===== src/rtl/qs_fifo_reader.sv =====
// qs_fifo_reader: drains a qs_fifo-style pop interface into a valid/ready
// stream. Words are grouped into BURST_LEN-word bursts tagged with m_last_o.
// A 2-entry output buffer keeps pop_o independent of m_ready_i, and a burst
// that has started is always completed before the engine goes idle.
module qs_fifo_reader #(
  parameter int DATA_W    = 8,
  parameter int BURST_LEN = 4
) (
  input  logic              clk,
  input  logic              reset,
  input  logic              enable_i,
  input  logic              empty_i,
  input  logic [DATA_W-1:0] pop_data_i,
  output logic              pop_o,
  output logic              m_valid_o,
  input  logic              m_ready_i,
  output logic [DATA_W-1:0] m_data_o,
  output logic              m_last_o,
  output logic              busy_o
);

  localparam int CNT_W = (BURST_LEN > 1) ? $clog2(BURST_LEN) : 1;

  typedef enum logic [1:0] {
    ST_IDLE   = 2'd0,
    ST_RUN    = 2'd1,
    ST_FINISH = 2'd2,
    ST_DRAIN  = 2'd3
  } state_t;

  state_t             state_q;
  logic [1:0]         occ_q, occ_d;
  logic [CNT_W-1:0]   pop_cnt_q, pop_cnt_d;
  logic [DATA_W-1:0]  data0_q, data0_d, data1_q, data1_d;
  logic               last0_q, last0_d, last1_q, last1_d;

  logic               pop_en_s;
  logic               pop_s;
  logic               beat_s;
  logic               tag_last_s;
  logic               boundary_s;

  // Pops are qualified only by registered state/occupancy and the FIFO flag.
  assign pop_en_s   = (state_q == ST_RUN) || (state_q == ST_FINISH);
  assign pop_s      = pop_en_s && !empty_i && (occ_q != 2'd2);
  assign beat_s     = (occ_q != 2'd0) && m_ready_i;
  assign tag_last_s = (pop_cnt_q == CNT_W'(BURST_LEN - 1));
  // True when the burst counter will sit on a burst boundary after this edge.
  assign boundary_s = pop_s ? tag_last_s : (pop_cnt_q == '0);

  assign pop_o     = pop_s;
  assign m_valid_o = (occ_q != 2'd0);
  assign m_data_o  = data0_q;
  assign m_last_o  = last0_q;
  assign busy_o    = (state_q != ST_IDLE) || (occ_q != 2'd0);

  // Next buffer contents, occupancy and burst position from pop/beat events.
  always_comb begin
    occ_d     = occ_q;
    data0_d   = data0_q;
    data1_d   = data1_q;
    last0_d   = last0_q;
    last1_d   = last1_q;
    pop_cnt_d = pop_cnt_q;
    case ({pop_s, beat_s})
      2'b10: begin
        occ_d = occ_q + 2'd1;
        if (occ_q == 2'd0) begin
          data0_d = pop_data_i;
          last0_d = tag_last_s;
        end else begin
          data1_d = pop_data_i;
          last1_d = tag_last_s;
        end
      end
      2'b01: begin
        occ_d   = occ_q - 2'd1;
        data0_d = data1_q;
        last0_d = last1_q;
      end
      2'b11: begin
        // Beat frees the head while the pop refills it (occupancy was 1).
        data0_d = pop_data_i;
        last0_d = tag_last_s;
      end
      default: begin
        occ_d = occ_q;
      end
    endcase
    if (pop_s) begin
      if (tag_last_s) begin
        pop_cnt_d = '0;
      end else begin
        pop_cnt_d = pop_cnt_q + CNT_W'(1);
      end
    end else begin
      pop_cnt_d = pop_cnt_q;
    end
  end

  // Datapath registers: buffer entries, occupancy and burst counter.
  always_ff @(posedge clk or posedge reset) begin
    if (reset) begin
      occ_q     <= 2'd0;
      pop_cnt_q <= '0;
      data0_q   <= '0;
      data1_q   <= '0;
      last0_q   <= 1'b0;
      last1_q   <= 1'b0;
    end else begin
      occ_q     <= occ_d;
      pop_cnt_q <= pop_cnt_d;
      data0_q   <= data0_d;
      data1_q   <= data1_d;
      last0_q   <= last0_d;
      last1_q   <= last1_d;
    end
  end

  // Control FSM: run while enabled, finish the open burst, then drain.
  always_ff @(posedge clk or posedge reset) begin
    if (reset) begin
      state_q <= ST_IDLE;
    end else begin
      case (state_q)
        ST_IDLE: begin
          if (enable_i) state_q <= ST_RUN;
          else          state_q <= ST_IDLE;
        end
        ST_RUN: begin
          if (enable_i)        state_q <= ST_RUN;
          else if (boundary_s) state_q <= ST_DRAIN;
          else                 state_q <= ST_FINISH;
        end
        ST_FINISH: begin
          if (pop_s && tag_last_s) state_q <= ST_DRAIN;
          else                     state_q <= ST_FINISH;
        end
        ST_DRAIN: begin
          if (occ_d == 2'd0) state_q <= ST_IDLE;
          else               state_q <= ST_DRAIN;
        end
        default: state_q <= ST_IDLE;
      endcase
    end
  end

endmodule

===== config.mk =====
export PLATFORM = asap7
export DESIGN_NAME = qs_fifo_reader
export DESIGN_NICKNAME = d
export VERILOG_FILES = /design/src/rtl/qs_fifo_reader.sv
export SDC_FILE = /design/constraint.sdc
export NUM_CORES = 1
export LEC_CHECK = 0
export BUFFER_PORTS_ARGS = -buffer_cell BUFx2_ASAP7_75t_R
export CAP_MARGIN = 20
export CELL_PAD_IN_SITES_DETAIL_PLACEMENT = 1
export CELL_PAD_IN_SITES_GLOBAL_PLACEMENT = 1
export CORE_UTILIZATION = 45
export CORNER = BC
export DETAILED_ROUTE_END_ITERATION = 8
export PLACE_DENSITY = 0.9
export SLEW_MARGIN = 20
export SYNTH_ARGS = -nofsm -noshare
export SYNTH_HDL_FRONTEND = slang
export SYNTH_SLANG_ARGS = --single-unit

===== constraint.sdc =====
# times in ps, capacitances in fF
create_clock -name clk -period 185 [get_ports clk]
set_input_delay 9.25 -clock clk [delete_from_list [all_inputs] [get_ports clk]]
set_output_delay 9.25 -clock clk [all_outputs]
set_load 1 [all_outputs]

==> metrics.md, run 1 <==
| Metric | Value |
|---|---|
| Via count | `approximately 1,500` |
| Syn. warnings | `1` |
| Min-Delay Path Class | `primary input to async pin` |
| Filler cells | `about 330` |
| Final Wtd Congestion | `0.496` |
| Dpl cell area | `roughly 23 sq um` |
| Drt total wl | `435 microns` |
| Relative slew slack | `~53%` |
| Clk slew on worst S/H paths | `~33 ps` |
| Largest cells by area after synthesis | `DFFASRHQNx1 (46%), AOI211x1 (7.9%), OA21x2 (5.6%)` |
| CP startpoint | `state_q[0]` |
| Fmax | `5530 MHz` |
| Syn Area/Cell | `between 0.1 and 0.15 sq um` |
| Kind of critical path | `register to register` |
| Mapped Cells | `133` |
| Layout Cells excl Fill | `between 200 and 300` |
| Worst Path Max Fanout | `13` |
| DRC | `0` |
| PD cells | `around 45,000 nW/um^2` |
| Vias in the first global route | `~1,500` |
| Clk Latency, worst-skew pair | `approximately 38 ps` |
| Crit path required time | `approximately 210 ps` |
| Resize count post-CTS | `0` |
| CTS Root Cell | `BUFx2` |
| Prevailing post-synth register cell | `DFFASRHQNx1` |
| CTS max path bufs | `2` |
| Share of layout cells above drive strength 1 | `38.6%` |
| Outcome | `complete, no violations` |
| Worst slack at placement | `around 12 ps` |
| CP Cell Sequence | `XNOR2x1 -> AO211x2 -> BUFx3 -> AND5x1 -> OR3x1` |
| Fin crit share | `97.7%` |
| Worst Path Arrival | `209 ps` |
| Global-route wire length before repair | `between 700 and 800 microns` |
| RR Startpoint | `state_q[0]` |
| Multi-input gate area | `approximately 8.4 sq um` |
| Pin count of the biggest net entering global routing | `25` |
| Actual slew at the worst max-slew pin | `about 150 ps` |
| Clock Sink Count | `24` |
| IO Pins | `25` |
| Max Clock Skew | `3.29 ps` |
| Placed instance count | `between 200 and 250` |
| Register area | `a little over 9 sq um` |
| Sequential share of the synthesized area | `45.7%` |
| Chip Width | `8.65 microns` |
| Post-Synthesis Cell Area | `19.9 sq um` |
| Number of distinct library cells after synthesis | `30` |
| Final setup vio count | `0` |
| Fin nets | `216` |
| Setup TNS Final | `0 ps` |
| Slowest cell on the critical path | `DFFASRHQNx1` |
| CTS Buf Count | `3` |
| Worst vdd ir | `6.62 mV` |
| Number of max-cap violations | `0` |
| Vias per cell | `5.94` |
| DR pass1 iterations | `2` |
| Wire length per cell | `roughly 1.7 microns` |
| Fin Hold WS | `just over 5 ps` |
| Top cell type's share of synthesized area | `between 40% and 50%` |
| Grt total ovfl | `0` |
| Chip height | `8.65 microns` |
| PnR worst setup slack | `approximately 4.3 ps` |
| Leak pwr | `roughly 12 nW` |
| Crit path buf inv count | `1` |
| CORE AREA | `between 40 and 50 sq um` |
| Critical Path Start Type | `register` |
| Tot GR Track Use | `between 7 and 8%` |
| RSZ-0062 raised after global routing | `no` |
| Crit path largest cell delay | `51 ps` |
| Drt initial violations | `11` |
| Hold Vio Cnt, Final | `0` |
| Initial Util | `a little under half` |
| Leading area contributor after synthesis | `DFFASRHQNx1` |
| Reg-to-reg setup timing slack | `roughly 4.3 ps` |
| H-tree levels | `1` |
| Register bit total from synthesis | `24` |
| Routed Antenna Nets | `0` |
| Synthesis-to-finish area growth | `26.8%` |
| Top Family by Delay on Critical Path | `flip-flops` |
| Finished Cell Area | `roughly 25 sq um` |
| Slew Limit Fails | `0` |
| DP HPWL | `283 microns` |
| ANT cells | `0` |
| CTS tree | `done` |
| Row count | `24` |
| Post-synthesis async set-or-reset flop share | `100%` |
| Post-route minimum period | `181 ps` |
| Full die area | `about 75 sq um` |
| Port Buf Inserts | `24` |
| Endpoint class of the critical path | `register` |
[repair_timing]
action                                  in CTS  in global routing
hold buffers                                19                  0
hold endpoints to repair                    18                  0
setup buffers                                3                  2
endpoints found under the setup margin       2                  1
pin swaps                                    1                  0
[final cells by class]
| class | instances | area share [%] |
|---|---|---|
| clock buffers | 3 | 0.867 |
| inverters | 21 | 3.82 |
| repair buffers | 53 | 16.1 |
| multi-input cells | 76 | 33.1 |
| well taps | 48 | 5.55 |
| tie cells | 24 | 4.16 |
| flip-flops and latches | 24 | 36.1 |
| clock inverters | 1 | 0.289 |
[per-layer routing]
layer | global-route usage [%] | up-vias | routed length [microns]
M1 | - | 556 | -
M2 | 14.9 | 817 | 149
M3 | 17.2 | 93 | 238
M4 | 1.58 | 20 | 31
M5 | 2.51 | 0 | 15
M6 | 0 | 0 | 0
M7 | 0 | - | 0
[stage by stage]
stage | util [%] | power [mW]
final | 59.1 | 1.14
after floorplan | - | 0.944
after CTS | 58.7 | 1.13
after detailed placement | 54.1 | 1.01
after global placement | 54.1 | 0.993
after global routing | 59.1 | 1.18
[cells by family (layout without fill, tap and decap cells)]
kind of cell	count (synthesis)	after routing	share of synthesized area [%]
AOI/OAI and AO/OA	27	27	18.0
xor gates and xnor gates	2	2	1.69
buffers and inverters	32	78	12.0
DFF	24	24	45.7
other	1	24	0.220
and+or+nand+nor	47	47	22.3
[flip-flops by register name, indices dropped and copies added, names as in the netlist]
| name | count |
|---|---|
| m_last_o | 1 |
| state_q | 2 |
| occ_q | 2 |
| m_data_o | 8 |
| data1_q | 8 |
| last1_q | 1 |
| pop_cnt_q | 2 |
[worst paths after layout]
kind                                    to  cells after the start
worst max-delay path            state_q[0]                      5
worst min-delay path            data1_q[2]                      2
worst max register to register  state_q[0]                      5
worst min register to register     last1_q                      1
max in group asynchronous       state_q[0]                      2
min in group clk                  occ_q[1]                      4
[power by group]
part	switching, mW	internal [mW]	leakage (nW)
clock network	0.0647	0.0255	0.179
registers	0.0811	0.343	2.92
logic	0.307	0.317	8.94
[synth_stat cells, types with 3 or more instances]
| master | number |
|---|---|
| DFFASRHQNx1 | 24 |
| INVx1 | 20 |
| NAND2x1 | 12 |
| OA21x2 | 11 |
| AND3x1 | 9 |
| AOI211x1 | 9 |
| AND4x1 | 8 |
| BUFx2 | 4 |
| NOR2x1 | 4 |
| OR3x1 | 4 |
| BUFx6f | 3 |
[cell usage in the layout, fill, tap and decap left out, types with 2 or more instances in the layout]
master       count
BUFx2           46
DFFASRHQNx1     24
TIEHIx1         24
INVx1           20
NAND2x1         12
OA21x2          11
AND3x1           9
AOI211x1         9
BUFx3            9
AND4x1           8
OR3x1            4
NOR2x1           4
OR4x1            2
AO21x1           2
OAI21x1          2
OR2x2            2
Note: power is estimated with default switching activity, not from simulation.
==> run 2, diff against run 1 <==
--- a/config.mk
+++ b/config.mk
@@ -5,7 +5,7 @@
 export SDC_FILE = /design/constraint.sdc
 export NUM_CORES = 1
 export LEC_CHECK = 0
-export BUFFER_PORTS_ARGS = -buffer_cell BUFx2_ASAP7_75t_R
+export BUFFER_PORTS_ARGS = -buffer_cell BUFx4_ASAP7_75t_R
 export CAP_MARGIN = 20
 export CELL_PAD_IN_SITES_DETAIL_PLACEMENT = 1
 export CELL_PAD_IN_SITES_GLOBAL_PLACEMENT = 1
==> run 2 against run 1 <==
Compared with the run above: hold slack got worse by 3.8 ps; critical path depth unchanged; first-iteration DRC count grew to 2.9 times the previous value; critical endpoint unchanged; sequential share of layout area decreased by 0.72 points; highest routed layer unchanged.
==> metrics.md, run 2 (synthesized netlist as in run 1, its figures left out) <==
| Metric | Value |
|---|---|
| Outcome | `complete, no violations` |
| Row count | `24` |
| Hold Path Origin | `pop_data_i[4]` |
| Setup TNS Final | `0 ps` |
| Chip height | `8.65 microns` |
| Fin Hold WS | `about 1.4 ps` |
| Final setup vio count | `0` |
| Placed instance count | `between 200 and 250` |
| Sw power | `0.450 mW` |
| Min-Delay Path Class | `primary input to register` |
| Initial Util | `a little under half` |
| RSZ-0062 raised after global routing | `no` |
| Drt initial violations | `32` |
| Max Clock Skew | `~2.7 ps` |
| M2 wire length | `between 150 and 200 microns` |
| Fin crit share | `a little over nine tenths` |
| CTS Buf Count | `3` |
| FF-to-FF End | `state_q[0]` |
| Crit path largest cell delay | `slightly above 50 ps` |
| ANT cells | `0` |
| Worst slack at placement | `14.0 ps` |
| Hold Crit Depth | `3` |
| Top Family by Delay on Critical Path | `flip-flops` |
| Final Wtd Congestion | `0.493` |
| Drt total wl | `roughly 410 microns` |
| CTS max path bufs | `2` |
| Layout Cells excl Fill | `between 200 and 250` |
| Highest routed layer | `M5` |
| Number of max-cap violations | `0` |
| H-tree levels | `1` |
| Crit path required time | `roughly 210 ps` |
| Switching Fraction | `37.5%` |
| Leak pwr | `between 10 and 15 nW` |
| Commonest cells after routing, fill and taps aside | `DFFASRHQNx1 (24), TIEHIx1 (24), BUFx4 (24)` |
| Clock Sink Count | `24` |
| CTS tree | `done` |
| DP HPWL | `between 200 and 300 microns` |
| M3 WL post-DR | `between 200 and 250 microns` |
| Post-route minimum period | `between 150 and 200 ps` |
| Clock power share | `8.9%` |
| Clk Latency, worst-skew pair | `36 ps` |
| Crit path buf inv count | `1` |
| Worst Path Max Fanout | `13` |
| Fmax | `~5600 MHz` |
| Fin nets | `between 200 and 250` |
| Tot GR Track Use | `6.80%` |
| DR pass1 iterations | `2` |
| Port Buf Inserts | `24` |
| Filler cells | `between 300 and 400` |
| Endpoint class of the critical path | `register` |
| CORE AREA | `42.7 sq um` |
| Clk slew on worst S/H paths | `around 31 ps` |
| Routed wl M4 | `26 microns` |
| Worst vdd ir | `7.98 mV` |
| Sequential power share | `a little over a third` |
| Hold Crit Endpoint | `data1_q[4]` |
| Comb power frac | `between 50% and 60%` |
| Vias in the first global route | `about 1,400` |
| Via count | `approximately 1,500` |
| Slew Limit Fails | `0` |
| Hold Vio Cnt, Final | `0` |
| Critical Path Start Type | `register` |
| Reg-to-reg setup timing slack | `between 4 and 5 ps` |
| Synthesis-to-finish area growth | `29.4%` |
| Slowest cell on the critical path | `DFFASRHQNx1` |
| PD cells | `between 40,000 and 50,000 nW/um^2` |
| Kind of critical path | `register to register` |
| RR Startpoint | `state_q[1]` |
| DRC | `0` |
| Chip Width | `around 8.6 microns` |
| CTS Root Cell | `BUFx2` |
| Worst Path Arrival | `just over 200 ps` |
| Vias per cell | `between 5 and 6` |
| Global-route wire length before repair | `around 660 microns` |
| Routed Antenna Nets | `0` |
| Wire length per cell | `1.69 microns` |
| Levels on crit path | `5` |
| Grt total ovfl | `0` |
| Share of layout cells above drive strength 1 | `a little under two fifths` |
| PnR worst setup slack | `roughly 5 ps` |
| IO Pins | `25` |
| CP Cell Sequence | `XNOR2x1 -> AO211x2 -> BUFx3 -> AND5x1 -> OR3x1` |
| Internal power | `0.750 mW` |
| Worst R2R Path Depth | `5` |
| Full die area | `about 75 sq um` |
| Actual slew at the worst max-slew pin | `148 ps` |
| Pin count of the biggest net entering global routing | `25` |
| Relative slew slack | `between 50% and 60%` |
## run 2: cell types whose count changed in the layout (fill, tap and decap cells not counted), sizes merged
| cell | delta |
|---|---|
| INV | -1 |
| BUF | -4 |
## run 2: how the worst max path moves through the flow
stage,startpoint,endpoint,slack [ps]
6_report,state_q[1],state_q[0],5
4_1_cts,occ_q[1],m_valid_o,2
3_3_place_gp,occ_q[0],state_q[0],17
2_1_floorplan,state_q[0],last1_q,18
5_1_grt,state_q[1],state_q[0],1
3_5_place_dp,occ_q[0],m_data_o[7],14
## run 2: per-layer routing
| metal | track usage, % | vias to the layer above |
|---|---|---|
| M1 | - | 546 |
| M2 | 14.7 | 806 |
| M3 | 14.8 | 88 |
| M4 | 1.52 | 20 |
| M5 | 1.82 | 0 |
| M6 | 0 | 0 |
| M7 | 0 | - |
## run 2: cell type report
class	count	area [sq um]	share of cell area (%)
Multi-Input combinational cell	76	8.41	32.7
Tap cell	48	1.40	5.44
Timing Repair Buffer	48	4.42	17.2
Clock buffer	4	0.394	1.53
Tie cell	24	1.05	4.08
Inverter	21	0.962	3.74
Sequential cell	24	9.10	35.4
## run 2: metrics by stage
stage	power, mW	cell area (sq um)	utilization (%)
after floorplan	0.944	20.9	-
after global placement	1.03	23.8	55.8
after detailed placement	1.05	23.8	55.8
after CTS	1.18	25.2	59.0
after global routing	1.24	25.7	60.3
final	1.20	25.7	60.3
## run 2: tightest hold or removal path: stages
cell and delay [ps]:
BUFx2 11, BUFx4 17, OA21x2 16
## run 2: repair_timing
item,4_1_cts,5_1_grt
setup buffers,3,3
pin swaps,1,2
resized for setup,0,1
hold buffers,10,3
endpoints found under the hold margin,10,3
endpoints found under the setup margin,3,2
cloned,0,0
## run 2: power groups by stage
| stage | Combinational (mW) | Sequential [mW] | Clock (mW) |
|---|---|---|---|
| 6_report | 0.668 | 0.426 | 0.107 |
| 5_1_grt | 0.696 | 0.431 | 0.114 |
| 4_1_cts | 0.643 | 0.424 | 0.108 |
| 3_5_place_dp | 0.610 | 0.437 | 0 |
| 3_3_place_gp | 0.595 | 0.434 | 0 |
| 2_1_floorplan | 0.523 | 0.420 | 0 |
